## src/rtl/grid_sequencer.sv

```systemverilog
// grid_sequencer -- top-level controller for the 64-column heat-map grid.
// Issues a one-cycle compute start pulse per iteration and waits for the
// column done flag. Every DRAW_EVERY iterations, and after every single step,
// it opens a frame-aligned write-out window to the VGA colour memory.
// Supports free-run, single-step and pause.
// Optional feature: define GRID_SEQ_WDOG_EN to add a watchdog on COMPUTE and
// DRAW. On timeout it raises a sticky err and returns to IDLE after WDOG_CYC
// cycles. Without the macro, err is tied low.

module grid_sequencer #(
   parameter int ITER_W     = 16,
   parameter int DRAW_EVERY = 4,
   parameter int WDOG_CYC   = 4096
) (
   input  logic              clk_50,
   input  logic              reset,
   input  logic              run,
   input  logic              step,
   input  logic              frame_tick,
   input  logic              grid_flag,
   input  logic              done_write_sig,
   output logic              grid_start,
   output logic              write_sig,
   output logic [ITER_W-1:0] iter_count,
   output logic              busy,
   output logic [2:0]        state_out,
   output logic              err
);

   typedef enum logic [2:0] {
      ST_IDLE       = 3'd0,
      ST_START      = 3'd1,
      ST_COMPUTE    = 3'd2,
      ST_ACCOUNT    = 3'd3,
      ST_WAIT_FRAME = 3'd4,
      ST_DRAW       = 3'd5
   } state_t;

   localparam logic [7:0] DIV_LAST = 8'(DRAW_EVERY - 1);

   state_t            r_state;
   logic              r_flag_q;
   logic              r_done_q;
   logic              r_frame_pending;
   logic              r_step_mode;
   logic              r_blank;
   logic              r_grid_start;
   logic              r_write_sig;
   logic [ITER_W-1:0] r_iter;
   logic [7:0]        r_div;

   logic              w_flag_rise;
   logic              w_done_rise;
   logic              w_frame_ready;
   logic              w_enter_draw;
   logic              w_can_start;

   assign w_flag_rise   = grid_flag & ~r_flag_q;
   assign w_done_rise   = done_write_sig & ~r_done_q;
   assign w_frame_ready = r_frame_pending | frame_tick;
   assign w_enter_draw  = (r_state == ST_WAIT_FRAME) && w_frame_ready;

`ifdef GRID_SEQ_WDOG_EN
   localparam int WD_W = $clog2(WDOG_CYC) + 1;

   logic            r_err;
   logic [WD_W-1:0] r_wdog;
   logic            w_wdog_to;

   assign w_wdog_to   = (r_wdog == WD_W'(WDOG_CYC - 1));
   assign w_can_start = (run | step) & ~r_err;
   assign err         = r_err;

   // Watchdog cycle counter: restarts on entry to COMPUTE or DRAW, counts while there.
   always_ff @(posedge clk_50 or negedge reset) begin
      if (!reset) begin
         r_wdog <= '0;
      end else if (r_state == ST_START || w_enter_draw) begin
         r_wdog <= '0;
      end else if (r_state == ST_COMPUTE || r_state == ST_DRAW) begin
         r_wdog <= r_wdog + WD_W'(1);
      end
   end
`else
   assign w_can_start = run | step;
   assign err         = 1'b0;
`endif

   // Single-register edge detectors for the done flags.
   always_ff @(posedge clk_50 or negedge reset) begin
      // NOTE: sequential state always uses non-blocking (<=) so every register
      // samples pre-edge values regardless of statement order.
      if (!reset) begin
         r_flag_q <= 1'b0;
         r_done_q <= 1'b0;
      end else begin
         r_flag_q <= grid_flag;
         r_done_q <= done_write_sig;
      end
   end

   // Frame request latch: set by a tick, consumed on DRAW entry; a
   // coincident tick wins over the clear.
   always_ff @(posedge clk_50 or negedge reset) begin
      if (!reset) begin
         r_frame_pending <= 1'b0;
      end else begin
         r_frame_pending <= frame_tick | (r_frame_pending & ~w_enter_draw);
      end
   end

   // Main sequencer FSM with registered outputs.
   always_ff @(posedge clk_50 or negedge reset) begin
      if (!reset) begin
         r_state      <= ST_IDLE;
         r_step_mode  <= 1'b0;
         r_blank      <= 1'b0;
         r_grid_start <= 1'b0;
         r_write_sig  <= 1'b0;
         r_iter       <= '0;
         r_div        <= '0;
`ifdef GRID_SEQ_WDOG_EN
         r_err        <= 1'b0;
`endif
      end else begin
         // NOTE: grid_start defaults low each cycle and is only raised on the
         // transition into START, so it can never stretch past one cycle.
         r_grid_start <= 1'b0;
         case (r_state)
            ST_IDLE: begin
               if (w_can_start) begin
                  // run wins over a simultaneous step
                  r_step_mode  <= ~run;
                  r_grid_start <= 1'b1;
                  r_state      <= ST_START;
               end
            end
            ST_START: begin
               r_blank <= 1'b0;
               r_state <= ST_COMPUTE;
            end
            ST_COMPUTE: begin
               // first COMPUTE cycle is blanked to cover column flag latency
               r_blank <= 1'b1;
               if (r_blank && w_flag_rise) begin
                  r_state <= ST_ACCOUNT;
               end
`ifdef GRID_SEQ_WDOG_EN
               else if (w_wdog_to) begin
                  r_err       <= 1'b1;
                  r_step_mode <= 1'b0;
                  r_state     <= ST_IDLE;
               end
`endif
            end
            ST_ACCOUNT: begin
               r_iter <= r_iter + ITER_W'(1);
               if (r_step_mode || r_div == DIV_LAST) begin
                  r_div   <= '0;
                  r_state <= ST_WAIT_FRAME;
               end else begin
                  r_div <= r_div + 8'd1;
                  if (run) begin
                     r_grid_start <= 1'b1;
                     r_state      <= ST_START;
                  end else begin
                     r_step_mode <= 1'b0;
                     r_state     <= ST_IDLE;
                  end
               end
            end
            ST_WAIT_FRAME: begin
               if (w_frame_ready) begin
                  r_write_sig <= 1'b1;
                  r_state     <= ST_DRAW;
               end
            end
            ST_DRAW: begin
               if (w_done_rise) begin
                  r_write_sig <= 1'b0;
                  if (run && !r_step_mode) begin
                     r_grid_start <= 1'b1;
                     r_state      <= ST_START;
                  end else begin
                     r_step_mode <= 1'b0;
                     r_state     <= ST_IDLE;
                  end
               end
`ifdef GRID_SEQ_WDOG_EN
               else if (w_wdog_to) begin
                  r_err       <= 1'b1;
                  r_write_sig <= 1'b0;
                  r_step_mode <= 1'b0;
                  r_state     <= ST_IDLE;
               end
`endif
            end
            default: begin
               r_write_sig <= 1'b0;
               r_step_mode <= 1'b0;
               r_state     <= ST_IDLE;
            end
         endcase
      end
   end

   assign grid_start = r_grid_start;
   assign write_sig  = r_write_sig;
   assign iter_count = r_iter;
   assign state_out  = r_state;
   assign busy       = (r_state != ST_IDLE);

endmodule

```

## config.mk

```make
export PLATFORM = asap7
export DESIGN_NAME = grid_sequencer
export DESIGN_NICKNAME = d
export VERILOG_FILES = /design/src/rtl/grid_sequencer.sv
export SDC_FILE = /design/constraint.sdc
export NUM_CORES = 1
export LEC_CHECK = 0
export BUFFER_PORTS_ARGS = -buffer_cell BUFx2_ASAP7_75t_R
export CAP_MARGIN = 5
export CORE_MARGIN = 1.2
export CORE_UTILIZATION = 45
export CORNER = BC
export CTS_CLUSTER_DIAMETER = 40
export DETAILED_ROUTE_END_ITERATION = 8
export HOLD_SLACK_MARGIN = 3.0
export PLACE_DENSITY = 0.68
export SLEW_MARGIN = 20
export SYNTH_ARGS = -nofsm -noshare
export SYNTH_HDL_FRONTEND = slang
export SYNTH_SLANG_ARGS = --single-unit
```

## constraint.sdc

```tcl
# times in ps, capacitances in fF
create_clock -name clk_50 -period 458 [get_ports clk_50]
set_clock_uncertainty 20 [all_clocks]
set_input_delay 0 -clock clk_50 [delete_from_list [all_inputs] [get_ports clk_50]]
set_output_delay 0 -clock clk_50 [all_outputs]
set_load 1 [all_outputs]
```

# Word level (Yosys, flattened, before mapping)
# Index checks and enable logic that the tools add are counted.
# totals
ff_bits,34
in_bits,7
out_inout_bits,23
elab_cells,75
# classes
add_sub_neg,2
eq_ne,13
n_mux,25
n_bitwise,12
reduce_logical,13
# ops
operator,count
$pmux W3 S6,1
$add A16 B1 Y16 const B,1
$mux W3,5
$mux W1,14
$ne A2 B2 Y1 const B,7
$add A8 B1 Y8 const B,1
$eq A8 B2 Y1 const B,1
$mux W8,1
$eq A3 B2 Y1 const B,2
$eq A3 B3 Y1 const B,2
$not A1 Y1,6
$pmux W1 S3,2
$reduce_and A6 Y1,1
$pmux W1 S4,1
$reduce_and A4 Y1,1
$reduce_or A4 Y1,1
$and A1 B1 Y1,3
$eq A3 B1 Y1 const B,1
$logic_and A1 B1 Y1,3
$logic_not A3 Y1,1
$or A1 B1 Y1,3
$reduce_and A3 Y1,1
$reduce_bool A3 Y1,1
$reduce_or A3 Y1,1
4 further kinds,4

# Logic depth before layout (Yosys ltp)
# Gate-level depths: netlist of run 1.
# depth
word_depth,5
mapped_depth,7
mapped_depth_nobuf,5

# Least setup slack after synthesis of run 1
# OpenSTA, ideal clock, no wires.
# synth_path
kind,reg2reg
start,register r_state[0] (netlist: state_out[0])
end,register r_iter[15] (netlist: iter_count[15])
setup_time_ps,15.2
arrival_ps,204.3
t_required_ps,422.8
setup_slack_ps,218.5
stages_incl_launch_ff,8
path_buffers,2
synth_period_minus_slack_ps,239.5
cell_sequence,DFFASRHQNx1 > BUFx6f > OR2x6 > OR5x1 > BUFx6f > OR4x1 > OR4x1 > XNOR2x1
# synth_via
elab_chain_cells,1
# synth_lines
item,line_no,rtl
from (decl),41,state_t r_state;
from (signal assigned),115,r_state <= ST_IDLE;
from (signal assigned),135,r_state <= ST_START;
from (signal assigned),140,r_state <= ST_COMPUTE;
$eq A3 B2 Y1,129,case (r_state)
to (signal assigned),157,r_iter <= r_iter + ITER_W'(1);
to (decl),49,logic [ITER_W-1:0] r_iter;
# Every way passes these cells.
# A chain may end at the register's enable or synchronous reset.

# Worst setup path in the final report of run 1
# layout_path
start,register r_state[1] (netlist: state_out[1])
end,register r_iter[15] (netlist: iter_count[15])
# The elaborated chain is that of the path after synthesis.

==> flow_metrics.env, run 1 <==
export IMPL_outcome="finished, final reports clean"
export IMPL_ant_nets=0
export IMPL_fp_dieArea_um2=99.4
export IMPL_grt_pass1_vias=1686
export IMPL_reg2regPathDepth=5
export IMPL_synth_top_cell_by_area="DFFASRHQNx1"
export IMPL_crit_chain="OR2x6 > OR5x1 > OR4x1 > OR4x1 > XNOR2x1"
export IMPL_post_route_min_period_ps=282
export IMPL_p_clk_share_pct=17.5
export IMPL_io_buffers=28
export IMPL_cpMaxStageDelayCell="DFFASRHQNx1"
export IMPL_drtPass1Iterations=3
export IMPL_dp_hpwl_um=318
export IMPL_die_h_um=9.97
export IMPL_area_growth_pct=29.7
export IMPL_clock_latency_ps=38
export IMPL_cts_buffer_depth=2
export IMPL_arrival_ps=286
export IMPL_path_clk_slew_ps=24
export IMPL_cts_buffers=5
export IMPL_switching_share_pct=36.0
export IMPL_final_common_cell="BUFx2"
export IMPL_multi_input_area_um2=11.0
export IMPL_root_buffer="BUFx2"
export IMPL_min_path_type="in2async"
export IMPL_grt_pass1_wl_um=735
export IMPL_fin_crit_sh_pct=61.5
export IMPL_drv_slew=0
export IMPL_placed_cells=283
export IMPL_p_leak_nw=16.5
export IMPL_async_flop_share_pct=100
export IMPL_grt_usage_pct=5.71
export IMPL_p_int_mw=0.288
export IMPL_final_setup_tns_ps=0
export IMPL_seqPwrFrac_pct=38.6
export IMPL_clock_fmax_mhz=3550
export IMPL_num_vias=1772
export IMPL_wirelength_um=433
export IMPL_final_layout_size_suffix_gt1_share_pct=37.7
export IMPL_initial_core_util_pct=47.1
export IMPL_rr_startpoint="state_out[1]"
export IMPL_crit_path_frequent_cell="OR4x1"
export IMPL_ioPinCount=30
export IMPL_synth_cells=173
export IMPL_startpoint_type="flip-flop"
export IMPL_antenna_cells=0
export IMPL_final_cell_mix="BUFx2, DFFASRHQNx1, TIEHIx1"
export IMPL_rsz0062_at_grt="no"
export IMPL_wl_per_cell_um=1.34
export IMPL_syn_area_per_cell_um2=0.149
export IMPL_place_congestion=0.557
export IMPL_slew_headroom_pct=64.3
export IMPL_worstReg2RegEnd="iter_count[15]"
export IMPL_fill_cells=326
export IMPL_cp_max_fo=11
export IMPL_grt_max_degree=35
export IMPL_synth_seq_cells=34
export IMPL_comb_power_share_pct=43.8
export IMPL_die_w_um=9.97
export IMPL_syn_area_um2=25.8
export IMPL_path_class="reg2reg"
export IMPL_max_stage_delay_ps=72
export IMPL_synth_cell_type_count=28
export IMPL_post_route_drc_count=0
export IMPL_synthFlopType="DFFASRHQNx1"
export IMPL_powerDensity_nw_per_um2=13500
export IMPL_p_sw_mw=0.162
export IMPL_drv_cap=0
export IMPL_synth_area_top_cells="DFFASRHQNx1, XNOR2x2, INVx1, OR3x1, AND3x1"
export IMPL_ir_worst_vdd_mv=2.73
export IMPL_reg2reg_setup_slack_ps=176
export IMPL_setup_viol=0
export IMPL_max_slew_worst_pin_slew_ps=114
export IMPL_ff_latch_area_um2=12.9
export IMPL_core_um2=54.7
export IMPL_nets=274
export IMPL_drt_iter0_markers=32
export IMPL_rows=27
export IMPL_seq_area_frac_synth_pct=50.0
export IMPL_final_hold_viol_count=0
export IMPL_endpoint_kind="flip-flop"
export IMPL_crit_required_ps=462
export IMPL_ctsHtreeMaxLevel=2
export IMPL_synth_top_area_share_pct=50.0
export IMPL_instances_no_fill=322
export IMPL_yosysWarnings=1
export IMPL_cts_sinks=34
export IMPL_avgViaCountPerCell=5.50
export IMPL_overflow=0
export IMPL_cts_tree="done"
## power by group through the flow
stage,clock network (mW),registers (mW),logic (mW)
after floorplan,0,0.160,0.172
after global placement,0,0.176,0.186
after detailed placement,0,0.177,0.186
after CTS,0.0803,0.174,0.199
after global routing,0.0837,0.177,0.209
final,0.0791,0.174,0.197
## area by class of cell
| cell class | count | share of cell area (%) |
|---|---|---|
| Timing Repair Buffer | 59 | 12.9 |
| Inverter | 30 | 3.97 |
| Tie cell | 35 | 4.58 |
| Clock buffer | 8 | 2.53 |
| Tap cell | 54 | 4.71 |
| Multi-Input combinational cell | 102 | 32.8 |
| Sequential cell | 34 | 38.5 |
## cell usage after synthesis (2+ instances only)
cell / n
OR4x1: 6
OR5x1: 3
AOI21x1: 2
OA21x2: 3
OAI21x1: 7
XOR2x2: 4
AND4x1: 2
XNOR2x2: 11
INVx1: 29
OR2x2: 4
AND2x2: 9
AO21x1: 6
XNOR2x1: 2
DFFASRHQNx1: 34
BUFx2: 3
NAND2x1: 7
OR3x1: 13
AND3x1: 10
NOR2x1: 8
BUFx6f: 2
## logic make-up (layout without fill, tap and decap cells)
family	after synthesis	in the layout	synth area share (%)
simple gates	64	64	23.1
buf+inv	35	97	7.12
flops	34	34	50.0
compound gates	21	21	8.76
xor+xnor	17	17	10.7
other cells	2	35	0.339
## critical path, delay by kind of cell (launching register included)
family | cells | cell delay (ps)
flops | 1 | 72
xor+xnor | 1 | 11
simple gates | 4 | 162
## registers in the layout, summed over array words and instances, names as in the netlist
register / flops
r_div: 8
state_out: 3
iter_count: 16
write_sig: 1
r_flag_q: 1
grid_start: 1
r_done_q: 1
r_frame_pending: 1
r_step_mode: 1
r_blank: 1
## layer usage
layer	vias to the layer above	wire length [µm]	track usage, %
M1	705	-	-
M5	0	16	2.08
M3	70	200	10.6
M6	0	0	0
M2	979	177	13.0
M4	18	38	2.33
M7	-	0	0
## per-stage QoR
step           hold WS, ps  area [µm²]  power [mW]  utilization (%)  worst slack, ps
2_1_floorplan        -36.9        27.2       0.332                -              219
3_3_place_gp         -18.0        30.3       0.362             55.4              184
3_5_place_dp         -17.6        30.3       0.363             55.4              181
4_1_cts               5.43        33.4       0.453             61.1              177
5_1_grt               5.88        33.4       0.470             61.1              171
6_report              2.16        33.4       0.451             61.1              176
## how the worst max path moves through the flow
stage | endpoint | start | cells after the start
4_1_cts | iter_count[15] | state_out[1] | 5
2_1_floorplan | iter_count[15] | state_out[0] | 7
3_5_place_dp | iter_count[15] | state_out[1] | 5
6_report | iter_count[15] | state_out[1] | 5
5_1_grt | iter_count[15] | state_out[1] | 5
3_3_place_gp | iter_count[15] | state_out[1] | 5
## timing repair
action,CTS,global route
endpoints found under the setup margin,0,0
endpoints found under the hold margin,42,0
gates resized for setup,0,0
setup buffers,0,0
hold buffers,31,0
Power figures use the tool's default switching activity.
==> run 2, diff against run 1 <==
--- a/config.mk
+++ b/config.mk
@@ -13,7 +13,7 @@
 export CTS_CLUSTER_DIAMETER = 40
 export DETAILED_ROUTE_END_ITERATION = 8
 export HOLD_SLACK_MARGIN = 3.0
-export PLACE_DENSITY = 0.68
+export PLACE_DENSITY = 0.7
 export SLEW_MARGIN = 20
 export SYNTH_ARGS = -nofsm -noshare
 export SYNTH_HDL_FRONTEND = slang
==> constraint.sdc (replaced) <==
# times in ps, capacitances in fF
create_clock -name clk_50 -period 240 [get_ports clk_50]
set_clock_uncertainty 20 [all_clocks]
set_input_delay 0 -clock clk_50 [delete_from_list [all_inputs] [get_ports clk_50]]
set_output_delay 0 -clock clk_50 [all_outputs]
set_load 1 [all_outputs]
==> run 2 against run 1 <==
Net effect:
- combinational power is 130% higher
- sequential cell count stayed put
- setup slack worse by 160 ps
- critical endpoint unchanged
- final cell count up 3.1%
- routed wire length increased by 3.7%
- sequential share of layout area is 0.98 points lower
- critical path type unchanged
- power grew 100%
- hold slack worse by 0.39 ps
==> flow_metrics.env, run 2 (synthesis results as in run 1) <==
export IMPL_outcome="finished, final reports clean"
export IMPL_clock_fmax_mhz=4460
export IMPL_final_setup_tns_ps=0
export IMPL_arrival_ps=230
export IMPL_num_vias=1871
export IMPL_rr_startpoint="state_out[1]"
export IMPL_core_um2=54.7
export IMPL_drv_cap=0
export IMPL_endpoint_kind="flip-flop"
export IMPL_ant_nets=0
export IMPL_powerDensity_nw_per_um2=26200
export IMPL_postCtsSetupBuffers=0
export IMPL_largest_register_ffs=16
export IMPL_cp_max_fo=5
export IMPL_crit_path_frequent_cell="OR4x1"
export IMPL_grt_max_degree=35
export IMPL_area_growth_pct=33.1
export IMPL_root_buffer="BUFx2"
export IMPL_cts_buffers=5
export IMPL_fin_crit_sh_pct=93.5
export IMPL_max_stage_delay_ps=48
export IMPL_routed_wl_m4_um=33
export IMPL_antenna_cells=0
export IMPL_dp_hpwl_um=323
export IMPL_finalPower_mw=0.899
export IMPL_nets=284
export IMPL_p_leak_nw=17.5
export IMPL_startpoint_type="flip-flop"
export IMPL_reg2reg_setup_slack_ps=16
export IMPL_wl_m2_um=187
export IMPL_grt_pass1_vias=1724
export IMPL_avgViaCountPerCell=5.64
export IMPL_grt_pass1_wl_um=757
export IMPL_placed_area_um2=31.2
export IMPL_final_util_pct=62.7
export IMPL_rsz0062_at_grt="no"
export IMPL_path_clk_slew_ps=25
export IMPL_worstReg2RegEnd="iter_count[15]"
export IMPL_path_class="reg2reg"
export IMPL_drv_slew=0
export IMPL_die_w_um=9.97
export IMPL_wl_per_cell_um=1.35
export IMPL_final_cell_mix="BUFx2, DFFASRHQNx1, TIEHIx1"
export IMPL_grt_usage_pct=5.87
export IMPL_clock_latency_ps=39
export IMPL_cts_sinks=34
export IMPL_wirelength_um=449
export IMPL_cts_tree="done"
export IMPL_cpMaxStageDelayCell="DFFASRHQNx1"
export IMPL_reg2regPathDepth=5
export IMPL_ioPinCount=30
export IMPL_setup_viol=0
export IMPL_fill_cells=310
export IMPL_fp_dieArea_um2=99.4
export IMPL_ir_worst_vdd_mv=5.86
export IMPL_crit_required_ps=246
export IMPL_crit_chain="OR2x6 > OR5x1 > OR4x1 > OR4x1 > XNOR2x1"
export IMPL_final_hold_viol_count=0
export IMPL_slew_headroom_pct=63.8
export IMPL_fin_area_um2=34.3
export IMPL_initial_core_util_pct=47.1
export IMPL_layout_setup_ws_ps=15.7
export IMPL_place_congestion=0.558
export IMPL_final_common_cell="BUFx2"
export IMPL_final_layout_size_suffix_gt1_share_pct=39.9
export IMPL_multi_input_area_um2=11.0
export IMPL_dp_slack_ps=19.2
export IMPL_cts_buffer_depth=2
export IMPL_ctsHtreeMaxLevel=2
export IMPL_drt_iter0_markers=26
export IMPL_rows=27
export IMPL_post_route_min_period_ps=224
export IMPL_ff_latch_area_um2=12.9
export IMPL_wl_m3_um=209
export IMPL_overflow=0
export IMPL_io_buffers=28
export IMPL_drtPass1Iterations=3
export IMPL_post_route_drc_count=0
export IMPL_die_h_um=9.97
export IMPL_max_slew_worst_pin_slew_ps=116
export IMPL_min_path_type="in2async"
[run 2: what timing repair did]
item	4_1_cts	5_1_grt
hold buffers	31	0
endpoints found under the hold margin	42	0
gates resized for setup	0	0
[run 2: through the flow]
| step | hold slack, ps | cells |
|---|---|---|
| global placement | -17.9 | 293 |
| CTS | 4.88 | 332 |
| floorplan | -36.9 | 206 |
| finish | 1.77 | 332 |
| detailed placement | -17.9 | 293 |
| global route | 5.77 | 332 |
[run 2: worst max-delay path by stage]
stage | to | slack [ps] | start | cells after the start
2_1_floorplan | iter_count[15] | 0.5 | state_out[0] | 7
3_3_place_gp | iter_count[15] | 21 | iter_count[6] | 5
3_5_place_dp | iter_count[15] | 19 | iter_count[3] | 5
4_1_cts | iter_count[15] | 16 | iter_count[6] | 5
5_1_grt | iter_count[15] | 10 | state_out[1] | 5
6_report | iter_count[15] | 16 | state_out[1] | 5
[run 2: final cells by class]
type,instances,share of cell area [%]
Clock buffer,8,2.46
Inverter,30,3.87
Multi-Input combinational cell,102,32.0
Sequential cell,34,37.6
Tap cell,54,4.59
Tie cell,35,4.46
Timing Repair Buffer,69,15.1
[run 2: power breakdown]
group | internal [mW] | switching, mW | total (mW)
clock | 0.0800 | 0.0733 | 0.153
sequential | 0.246 | 0.0473 | 0.294
combinational | 0.252 | 0.200 | 0.452
[run 2: critical path, delay by kind of cell, from the launching register on]
family / cells / cell delay, ps
xor gates and xnor gates: 1 / 10
DFF: 1 / 48
and+or+nand+nor: 4 / 133
[run 2: routing by layer]
metal	part of all wire (%)	vias up	track usage (%)
M4	7.3	19	2.37
M2	42	1036	13.6
M3	47	91	10.7
M6	0	0	0
M5	4.0	0	2.29
M1	-	725	-
M7	0	-	0
